File: src/rtl/key_state_tracker.sv
`default_nettype none
// ============================================================================
// Module      : key_state_tracker
// Description : Decodes a PS/2 set-2 byte stream (make, F0 break, E0 extended)
//               into held-level key outputs and a sticky start_game flag.
//               Optional macro KEY_STATE_ARROWS_EN aliases the arrow keys.
// Revision    : 1.0 - initial release
// ============================================================================
module key_state_tracker #(
  parameter logic [7:0] KEY_LEFT       = 8'h1C,
  parameter logic [7:0] KEY_RIGHT      = 8'h23,
  parameter logic [7:0] KEY_UP         = 8'h1D,
  parameter logic [7:0] KEY_DOWN       = 8'h1B,
  parameter logic [7:0] KEY_JUMP       = 8'h29,
  parameter logic [7:0] KEY_START      = 8'h5A,
  parameter int         PREFIX_TIMEOUT = 1_300_000
) (
  input  logic       clk,
  input  logic       rst,
  input  logic [7:0] rx_data,
  input  logic       rx_valid,
  input  logic       game_over,
  output logic       left,
  output logic       right,
  output logic       up,
  output logic       down,
  output logic       jump,
  output logic       start_game
);

  localparam logic [7:0]  c_EXT_PREFIX   = 8'hE0;
  localparam logic [7:0]  c_BREAK_PREFIX = 8'hF0;
  localparam logic [20:0] c_TIMEOUT      = 21'(PREFIX_TIMEOUT);
  localparam logic [20:0] c_CNT_MAX      = 21'h1F_FFFF;

  typedef enum logic [1:0] {
    ST_IDLE      = 2'd0,
    ST_EXT       = 2'd1,
    ST_BREAK     = 2'd2,
    ST_EXT_BREAK = 2'd3
  } state_t;

  state_t      r_state;
  state_t      w_state_next;
  logic [20:0] r_cnt;
  logic [20:0] w_cnt_next;
  logic        w_apply;
  logic        w_make;
  logic        w_ext;
  logic        w_is_prefix;

  logic r_left_key, r_right_key, r_up_key, r_down_key, r_jump_key, r_start;

  assign w_is_prefix = (rx_data == c_EXT_PREFIX) || (rx_data == c_BREAK_PREFIX);

  always_ff @(posedge clk or posedge rst) begin
    if (rst) begin
      r_state <= ST_IDLE;
      r_cnt   <= '0;
    end else begin
      r_state <= w_state_next;
      r_cnt   <= w_cnt_next;
    end
  end

  // A received byte always takes priority over an expiring prefix timeout.
  always_comb begin
    w_state_next = r_state;
    w_cnt_next   = r_cnt;
    w_apply      = 1'b0;
    w_make       = 1'b0;
    w_ext        = 1'b0;
    if (rx_valid) begin
      w_cnt_next = '0;
      unique case (r_state)
        ST_IDLE: begin
          if (rx_data == c_EXT_PREFIX)        w_state_next = ST_EXT;
          else if (rx_data == c_BREAK_PREFIX) w_state_next = ST_BREAK;
          else begin
            w_apply = 1'b1;
            w_make  = 1'b1;
          end
        end
        ST_EXT: begin
          if (rx_data == c_BREAK_PREFIX)      w_state_next = ST_EXT_BREAK;
          else if (rx_data != c_EXT_PREFIX) begin
            w_apply      = 1'b1;
            w_make       = 1'b1;
            w_ext        = 1'b1;
            w_state_next = ST_IDLE;
          end
        end
        ST_BREAK: begin
          w_apply      = !w_is_prefix;
          w_state_next = ST_IDLE;
        end
        ST_EXT_BREAK: begin
          w_apply      = !w_is_prefix;
          w_ext        = 1'b1;
          w_state_next = ST_IDLE;
        end
        default: w_state_next = ST_IDLE;
      endcase
    end else if (r_state == ST_IDLE) begin
      w_cnt_next = '0;
    end else if (r_cnt == c_TIMEOUT) begin
      w_cnt_next   = '0;
      w_state_next = ST_IDLE;
    end else if (r_cnt != c_CNT_MAX) begin
      w_cnt_next = r_cnt + 21'd1;
    end
  end

  // game_over is evaluated last so it overrides a coincident start make.
  always_ff @(posedge clk or posedge rst) begin
    if (rst) begin
      r_left_key  <= 1'b0;
      r_right_key <= 1'b0;
      r_up_key    <= 1'b0;
      r_down_key  <= 1'b0;
      r_jump_key  <= 1'b0;
      r_start     <= 1'b0;
    end else begin
      if (w_apply && !w_ext) begin
        if (rx_data == KEY_LEFT)  r_left_key  <= w_make;
        if (rx_data == KEY_RIGHT) r_right_key <= w_make;
        if (rx_data == KEY_UP)    r_up_key    <= w_make;
        if (rx_data == KEY_DOWN)  r_down_key  <= w_make;
        if (rx_data == KEY_JUMP)  r_jump_key  <= w_make;
        if (rx_data == KEY_START && w_make) r_start <= 1'b1;
      end
      if (game_over) r_start <= 1'b0;
    end
  end

`ifdef KEY_STATE_ARROWS_EN
  localparam logic [7:0] c_ARROW_LEFT  = 8'h6B;
  localparam logic [7:0] c_ARROW_RIGHT = 8'h74;
  localparam logic [7:0] c_ARROW_UP    = 8'h75;
  localparam logic [7:0] c_ARROW_DOWN  = 8'h72;

  logic r_left_arw, r_right_arw, r_up_arw, r_down_arw;

  always_ff @(posedge clk or posedge rst) begin
    if (rst) begin
      r_left_arw  <= 1'b0;
      r_right_arw <= 1'b0;
      r_up_arw    <= 1'b0;
      r_down_arw  <= 1'b0;
    end else if (w_apply && w_ext) begin
      if (rx_data == c_ARROW_LEFT)  r_left_arw  <= w_make;
      if (rx_data == c_ARROW_RIGHT) r_right_arw <= w_make;
      if (rx_data == c_ARROW_UP)    r_up_arw    <= w_make;
      if (rx_data == c_ARROW_DOWN)  r_down_arw  <= w_make;
    end
  end

  assign left  = r_left_key  | r_left_arw;
  assign right = r_right_key | r_right_arw;
  assign up    = r_up_key    | r_up_arw;
  assign down  = r_down_key  | r_down_arw;
`else
  assign left  = r_left_key;
  assign right = r_right_key;
  assign up    = r_up_key;
  assign down  = r_down_key;
`endif

  assign jump       = r_jump_key;
  assign start_game = r_start;

endmodule
`default_nettype wire

File: config.mk
export PLATFORM = ihp-sg13g2
export DESIGN_NAME = key_state_tracker
export DESIGN_NICKNAME = d
export VERILOG_FILES = /design/src/rtl/key_state_tracker.sv
export SDC_FILE = /design/constraint.sdc
export NUM_CORES = 1
export LEC_CHECK = 0
export BUFFER_PORTS_ARGS = -buffer_cell sg13g2_buf_2
export CORE_UTILIZATION = 52
export DETAILED_ROUTE_END_ITERATION = 8
export HOLD_SLACK_MARGIN = 0.06
export PLACE_DENSITY = 0.87
export SYNTH_ARGS = -nofsm -noshare
export SYNTH_HDL_FRONTEND = slang
export SYNTH_SLANG_ARGS = --single-unit
export TNS_END_PERCENT = 5
File: constraint.sdc
create_clock -name clk -period 1.3 [get_ports clk]
set_input_delay 0.065 -clock clk [delete_from_list [all_inputs] [get_ports clk]]
set_output_delay 0.065 -clock clk [all_outputs]
set_load 0.005 [all_outputs]
== Word-level counts from Yosys, hierarchy flattened ==
Index checks and enable logic that the tools add are counted.

* Bits in registers: 29
* Output and inout port bits: 6
* Logic and storage cells: 69

* $add $sub $neg: 1
* Equality and inequality tests: 17
* Muxes and demuxes: 25
* Reduce and logical (&&, ||, !) cells: 18

{| class="wikitable"
|+ Operators by type and width
! operator !! count
|-
| 2-to-1 mux 21 bit || 4
|-
| == test 8 x 5 -> 1 bit (second input constant) || 3
|-
| adder 21 x 1 -> 21 bit (second input constant) || 1
|-
| == test 21 bit (second input constant) || 1
|-
| inequality test 21 bit (second input constant) || 1
|-
| == test 8 x 6 -> 1 bit (second input constant) || 2
|-
| == test 8 bit (second input constant) || 2
|-
| 2-to-1 mux 2 bit || 7
|-
| AND reduction 2 bit || 6
|-
| 2-to-1 mux 1 bit || 10
|-
| == test 8 x 7 -> 1 bit (second input constant) || 1
|-
| inequality test 8 bit (second input constant) || 1
|-
| one-hot mux 2 bit (3 select lines) || 1
|-
| nonzero test 2 bit || 3
|-
| == test 2 bit (second input constant) || 2
|-
| inequality test 4 bit (second input constant) || 1
|-
| one-hot mux 1 bit (2 select lines) || 2
|-
| AND reduction 4 bit || 1
|-
| nonzero test 4 bit || 1
|-
| inequality test 3 bit (second input constant) || 1
|-
| one-hot mux 1 bit (3 select lines) || 1
|-
| == test 2 x 1 -> 1 bit (second input constant) || 1
|-
| logical AND 1 bit || 2
|-
| zero test 1 bit || 2
|-
| other kinds (4) || 4
|}

== Logic depth before layout (Yosys ltp) ==
Gate-level depths: netlist of run 1.

* Depth in word-level cells: 9
* Depth in mapped cells: 6
* Mapped depth without buffers: 5

== Least setup slack after synthesis of run 1 ==
No wires, ideal clock.

* Kind: reg2reg
* From: register r_cnt[0]
* To: register r_cnt[3]
* Arrival: 1.051 ns
* Slack: 0.125 ns
* Cell stages (with the launch flop): 6
* Buffers on the path: 0
* Period minus slack after synthesis: 1.175 ns
* Cell sequence: dfrbpq_1 -> nand4_1 -> nor4_2 -> a21oi_1 -> a21o_1 -> a21oi_2

* Word-level cells in the longest chain between the ends: 5
* Elaborated cells on any way between the ends: 8
* Classes of those cells: add/sub (1); eq/ne (2); mux (4); reduce/logical (1)

{| class="wikitable"
|+ RTL lines
! item !! RTL line !! source
|-
| from (decl) || 45 || <nowiki>logic [20:0] r_cnt;</nowiki>
|-
| from (signal assigned) || 62 || <nowiki>r_cnt <= w_cnt_next;</nowiki>
|-
| adder 21 x 1 -> 21 bit || 110 || <nowiki>w_cnt_next = r_cnt + 21'd1;</nowiki>
|-
| 2-to-1 mux 21 bit || 109 || <nowiki>end else if (r_cnt != c_CNT_MAX) begin</nowiki>
|-
| 2-to-1 mux 21 bit || 106 || <nowiki>end else if (r_cnt == c_TIMEOUT) begin</nowiki>
|-
| 2-to-1 mux 21 bit || 104 || <nowiki>end else if (r_state == ST_IDLE) begin</nowiki>
|-
| 2-to-1 mux 21 bit || 73 || <nowiki>if (rx_valid) begin</nowiki>
|}

Parallel ways exist; a longest one is shown, timed or not. The select of a mux whose other input is x is not followed.
A chain may end at the register's enable or synchronous reset.

== Worst setup path after layout of run 1 ==
* From: register r_cnt[9]
* To: register r_cnt[11]

Same word-level chain as after synthesis.

==> results.json, run 1 <==
{
  "slew_headroom": 0.857,
  "yosysMostFrequentCell": "dfrbpq_1",
  "required_ns": 1.39,
  "fin_crit_sh": 0.958,
  "hold_viol": 0,
  "place_congestion": 0.480,
  "synth.yosys.seq_area_share": 0.504,
  "worstPathArrival_ns": 1.34,
  "timing.final.ws_setup_ns": 0.0547,
  "via_per_inst": 6.22,
  "synth_comb_area_leader": "simple AND/OR/NAND/NOR gates",
  "synthSimpleGateAreaFrac": 0.270,
  "fin_nets": 231,
  "drcViolationCount": 0,
  "grt_usage": 0.0614,
  "dieArea_um2": 11800,
  "final-seq-area_um2": 1430,
  "yosysTopAreaCell": "dfrbpq_1",
  "io_pins": 18,
  "synth_top_area_share": 0.504,
  "top_usage_layer": "Metal2",
  "clock_latency_ns": 0.21,
  "fillCellCount": 262,
  "insertedDiodeCount": 0,
  "syn_area_um2": 2820,
  "final.min_clock_period_ns": 1.25,
  "status": "complete, no violations",
  "hpwl_um": 3810,
  "cts.sinks": 29,
  "grt_pass1_wl_um": 8140,
  "critPathMaxFanout": 5,
  "wl_per_cell_um": 22.7,
  "clkSlewWorstSetupHoldPaths_ns": 0.04,
  "cts_tree": "built",
  "critical_path_class": "flop to flop",
  "grt_use_metal4": 0.00283,
  "fmax_mhz": 803,
  "overflow": 0,
  "cap_violations": 0,
  "cts_buffers": 9,
  "ys_ff_latch": 29,
  "antenna_found_initial": 0,
  "post_synth_num_cell_types": 29,
  "nWellTaps": 0,
  "crit_path_end_kind": "flop",
  "area_delta_synth_final_pct": 19.0,
  "worst_slew_pin_slew_ns": 0.358,
  "cts_buffer_depth": 2,
  "die_w_um": 109,
  "core_area_um2": 5240,
  "leakage_nw": 135,
  "powerDensity_nw_per_um2": 524,
  "hold_slack_ns": 0.0976,
  "postRouteAntennaNets": 0,
  "portBuffers": 17,
  "tns_ns": 0,
  "root_buffer": "buf_4",
  "min_path_type": "input pin to flop",
  "skew_ns": 0.00456,
  "metal3_usage": 0.0904,
  "yosysWarnings": 1,
  "synth_compound_area_frac": 0.0856,
  "grt_max_degree": 9,
  "ys_top_cells_by_count": "dfrbpq_1 (29), nor2_1 (18), a21oi_1 (13), nand2_1 (11)",
  "multi_input_area_um2": 1320,
  "grt_pass1_vias": 1382,
  "drive_above_1_share": 0.205,
  "use_metal2": 0.162,
  "htreeDepth": 3,
  "yosys-top-cells-area": "dfrbpq_1 (50%), nor2_1 (4.6%), mux2_1 (4.5%), a21oi_1 (4.2%), xnor2_1 (4.1%)",
  "place_ws_ns": -0.0139,
  "synth_cells": 167,
  "firstDrtPassIters": 4,
  "rows": 19,
  "total_power_w": 0.00176,
  "drt-total-wl_um": 4990,
  "first_iter_violations": 92,
  "start_util": 0.538,
  "drv_fanout": 0,
  "die_h_um": 109,
  "setup_viol": 0,
  "critPathLaunchType": "flop",
  "dr_total_vias": 1368,
  "slew_violations": 0,
  "syn_avg_cell_area_um2": 16.9,
  "synth_mux_area_frac": 0.0451,
  "synthFlopType": "dfrbpq_1",
  "synth_nets": 179,
  "irDropWorstVdd_uv": 2800,
  "synthXorXnorAreaFrac": 0.0618
}
==> report_power, final <==
| part | total (W) | switching [W] | internal [W] |
|---|---|---|---|
| Sequential | 0.00123 | 0.00000458 | 0.00122 |
| Combinational | 0.0000612 | 0.0000313 | 0.0000299 |
| Clock | 0.000470 | 0.000211 | 0.000259 |
| Total | 0.00176 | 0.000247 | 0.00151 |
==> layer usage <==
layer   vias up  wire (um)
Metal5        -          0
Metal4        0        204
Metal3       36       1980
Metal2      612       2810
Metal1      720          -
==> state kept, by name, summed over array words and instances, names as in the netlist <==
signal / cells
r_cnt: 21
r_state: 2
down: 1
jump: 1
left: 1
right: 1
start_game: 1
up: 1
==> final cells by class <==
cell class | count | share of cell area
Multi-Input combinational cell | 125 | 0.395
Clock inverter | 3 | 0.00487
Clock buffer | 9 | 0.0390
Sequential cell | 29 | 0.425
Timing Repair Buffer | 44 | 0.120
Inverter | 10 | 0.0162
==> through the flow <==
step / utilization / cells / area [um^2]
after floorplan: - / 167 / 2820
after global placement: 0.594 / 202 / 3110
after detailed placement: 0.594 / 202 / 3110
after CTS: 0.630 / 217 / 3300
after global routing: 0.640 / 220 / 3350
final: 0.640 / 220 / 3350
==> cell usage in the layout, fill, tap and decap left out, types with 9 or more instances in the layout <==
cell type / instances
a21oi_1: 12
buf_1: 18
buf_2: 22
buf_4: 10
dfrbpq_1: 26
inv_1: 13
nand2_1: 11
nand4_1: 10
nor2_1: 17
nor3_1: 10
o21ai_1: 9
==> timing repair <==
action,in CTS,in global routing
endpoints found under the setup margin,3,17
setup buffers,1,3
hold buffers,2,0
pin swaps,2,4
endpoints found under the hold margin,2,0
resized for setup,0,8
==> kinds of logic (layout without fill, tap and decap cells) <==
family          Yosys count  count (layout)
buf+inv                  13              66
simple gates             81              81
mux                       7               7
xor+xnor                 12              12
flops                    29              29
compound gates           25              25
==> worst max-delay path: stages (launching register included) <==
cell and delay (ns):
dfrbpq_2 0.21, nand4_1 0.20, nor4_2 0.20, buf_2 0.17, and2_2 0.15, nor3_1 0.06, mux2_1 0.13
==> worst paths after layout <==
check	cells after the start	slack [ns]	startpoint	end
worst min-delay path	4	0.1	rx_valid	r_state[1]
worst max-delay path	6	0.05	r_cnt[9]	r_cnt[11]
max in group asynchronous	3	0.80	rst	r_cnt[10]
min in group asynchronous	2	0.19	rst	r_cnt[2]
worst max register to register	6	0.05	r_cnt[9]	r_cnt[11]
worst min register to register	2	0.28	start_game	start_game
Power figures use the tool's default switching activity.
==> run 2: changes to the inputs <==
- ABC_AREA: default -> 1
- CORE_UTILIZATION: 52 -> 53
- PLACE_DENSITY: 0.87 -> 0.88
==> run 2 against run 1 <==
Effect of this change: the flow now finishes with violations (negative setup slack); die area grew 2.7%; first-iteration DRC count increased by 3.3%; combinational power rose to 3.5 times the previous value; critical endpoint is now r_cnt[13]; largest cell class unchanged.
==> results.json, run 2 <==
{
  "wirelength_metal2_um": 2790,
  "synth_nets": 221,
  "yosysMostFrequentCell": "inv_1",
  "drv_fanout": 0,
  "largest-register": "r_cnt",
  "cts.sinks": 29,
  "die_w_um": 110,
  "cts_buffers": 9,
  "dr_total_vias": 1565,
  "insertedDiodeCount": 0,
  "top_regs": "r_cnt x21, r_state x2",
  "area_delta_synth_final_pct": 19.5,
  "hold-path-endpoint": "start_game",
  "critPathTopFamily": "simple AND/OR/NAND/NOR gates",
  "yosysTopAreaCell": "dfrbpq_1",
  "grt_max_degree": 9,
  "cap_violations": 0,
  "grt_pass1_vias": 1554,
  "nWellTaps": 0,
  "cts_tree": "built",
  "swShare": 0.184,
  "hold_slack_ns": 0.0882,
  "grt_pass1_wl_um": 8580,
  "setup_viol": 21,
  "powerDensity_nw_per_um2": 550,
  "min_path_type": "input pin to flop",
  "place_ws_ns": -0.243,
  "worstPathCellList": "nand2_2, nor2b_2, nand4_1, nor3_2, nand4_1, nor3_2, nand3_1, nor3_2, nand3_1, buf_4, nand2_2",
  "yosys-top-cells-area": "dfrbpq_1 (48%), nand2_1 (7.3%), nor2_1 (6.3%), inv_1 (6.2%), nand3_1 (4.3%)",
  "yosysWarnings": 1,
  "r2r_slack_ns": -0.24,
  "skew_ns": 0.00464,
  "crit_slowest_cell": "dfrbpq_2",
  "timing.final.ws_setup_ns": -0.236,
  "fmax_mhz": 651,
  "clock_latency_ns": 0.21,
  "synth.yosys.seq_area_share": 0.476,
  "slew_violations": 0,
  "dieArea_um2": 12100,
  "fin_crit_sh": 1.18,
  "ys_ff_latch": 29,
  "final.min_clock_period_ns": 1.54,
  "p_seq_frac": 0.653,
  "worstPathArrival_ns": 1.63,
  "clkPwrFrac": 0.236,
  "postRouteAntennaNets": 0,
  "syn_avg_cell_area_um2": 14.3,
  "overflow": 0,
  "rsz0062_at_grt": "true",
  "clkSlewWorstSetupHoldPaths_ns": 0.04,
  "fin_nets": 285,
  "drive_above_1_share": 0.197,
  "rr_startpoint": "r_cnt[0]",
  "antenna_found_initial": 0,
  "hold_viol": 0,
  "wl_per_cell_um": 18.9,
  "place_congestion": 0.446,
  "p_switching_w": 0.000361,
  "cp_common_cell": "nor3_2",
  "status": "finished with violations",
  "first_iter_violations": 95,
  "power_frac_comb": 0.111,
  "cts_buffer_depth": 2,
  "post_synth_num_cell_types": 24,
  "path_buf_inv": 1,
  "violations": "negative setup slack",
  "htreeDepth": 3,
  "grt_usage": 0.0645,
  "io_pins": 18,
  "drcViolationCount": 0,
  "synthFlopType": "dfrbpq_1",
  "wl_metal3_um": 2020,
  "slew_headroom": 0.869,
  "reg2reg_to": "r_cnt[13]",
  "final_cell_mix": "inv_1 (36), buf_1 (34), nand2_1 (28), nor2_1 (26), dfrbpq_1 (25)",
  "critical_path_class": "flop to flop",
  "start_util": 0.559,
  "synth_cells": 209,
  "critPathMaxFanout": 8,
  "leakage_nw": 127,
  "core_area_um2": 5340,
  "slowest_delay_ns": 0.20,
  "crit_path_end_kind": "flop",
  "firstDrtPassIters": 4,
  "hold_start": "rx_data[7]",
  "rr_worst_depth": 11,
  "irDropWorstVdd_uv": 6770,
  "portBuffers": 17,
  "rows": 19,
  "required_ns": 1.40,
  "ys_top_cells_by_count": "inv_1 (34), nand2_1 (30), dfrbpq_1 (29), nor2_1 (26), nand3_1 (14)",
  "wl_metal4_um": 373,
  "p_int_w": 0.00160,
  "final_common_cell": "inv_1",
  "largest_register_ffs": 21,
  "drt-total-wl_um": 5180,
  "root_buffer": "buf_4",
  "whs_path_depth": 4,
  "die_h_um": 110,
  "syn_area_um2": 2990,
  "critPathLaunchType": "flop",
  "synth_top_area_share": 0.476,
  "worst_slew_pin_slew_ns": 0.329,
  "via_per_inst": 5.71,
  "fillCellCount": 282,
  "hpwl_um": 3920
}
-- run 2: layer usage --
layer   vias to the layer above  track usage  share of wire
Metal5                        -            0              0
Metal4                        0      0.00676          0.072
Metal3                       57       0.0879           0.39
Metal2                      670        0.176           0.54
Metal1                      838            -              -
-- run 2: cells by family after synthesis --
logic type	after synthesis	share of synthesized area
DFF	29	0.476
and+or+nand+nor	119	0.358
buffers and inverters	37	0.0844
AOI/OAI and AO/OA	21	0.0650
muxes	2	0.0122
xor gates and xnor gates	1	0.00486
-- run 2: worst max path at each step --
| stage | slack [ns] | cells after the start | from | to |
|---|---|---|---|---|
| 2_1_floorplan | -0.26 | 12 | r_cnt[0] | r_cnt[13] |
| 3_3_place_gp | -0.16 | 11 | r_cnt[0] | r_cnt[16] |
| 3_5_place_dp | -0.24 | 11 | r_cnt[4] | r_cnt[11] |
| 4_1_cts | -0.21 | 11 | r_cnt[0] | r_cnt[11] |
| 5_1_grt | -0.40 | 11 | r_cnt[3] | r_cnt[4] |
| 6_report | -0.24 | 11 | r_cnt[0] | r_cnt[13] |
-- run 2: metrics by stage --
step,total power (W),cell area (um^2),setup TNS (ns),util,std cells
after floorplan,0.00141,2990,-3.86,-,209
after global placement,0.00149,3340,-2.72,0.625,258
after detailed placement,0.00150,3340,-4.66,0.625,258
after CTS,0.00197,3560,-3.99,0.667,274
after global routing,0.00205,3570,-7.68,0.668,274
final,0.00196,3570,-4.40,0.668,274
-- run 2: final cells by class --
type / instances / area [um^2] / share of cell area
Timing Repair Buffer: 56 / 472 / 0.132
Inverter: 34 / 187 / 0.0524
Clock inverter: 3 / 16.3 / 0.00458
Sequential cell: 29 / 1430 / 0.400
Clock buffer: 9 / 131 / 0.0366
Multi-Input combinational cell: 143 / 1340 / 0.374
-- run 2: repair_timing --
action,CTS,global route
endpoints found under the hold margin,2,0
setup buffers,2,0
hold buffers,2,0
resized for setup,6,5
endpoints found under the setup margin,21,21
pin swaps,0,1
-- run 2: power by group through the flow --
stage,Sequential [W],Combinational (W),Clock (W)
final,0.00128,0.000217,0.000464
after global routing,0.00128,0.000243,0.000520
after CTS,0.00128,0.000216,0.000477
after detailed placement,0.00129,0.000211,0
after global placement,0.00129,0.000205,0
after floorplan,0.00130,0.000113,0
-- run 2: worst min-delay path: cells and delay by family --
family / cells / cell delay (ns)
compound gates: 1 / 0.05
simple gates: 2 / 0.10
buf+inv: 1 / 0.06
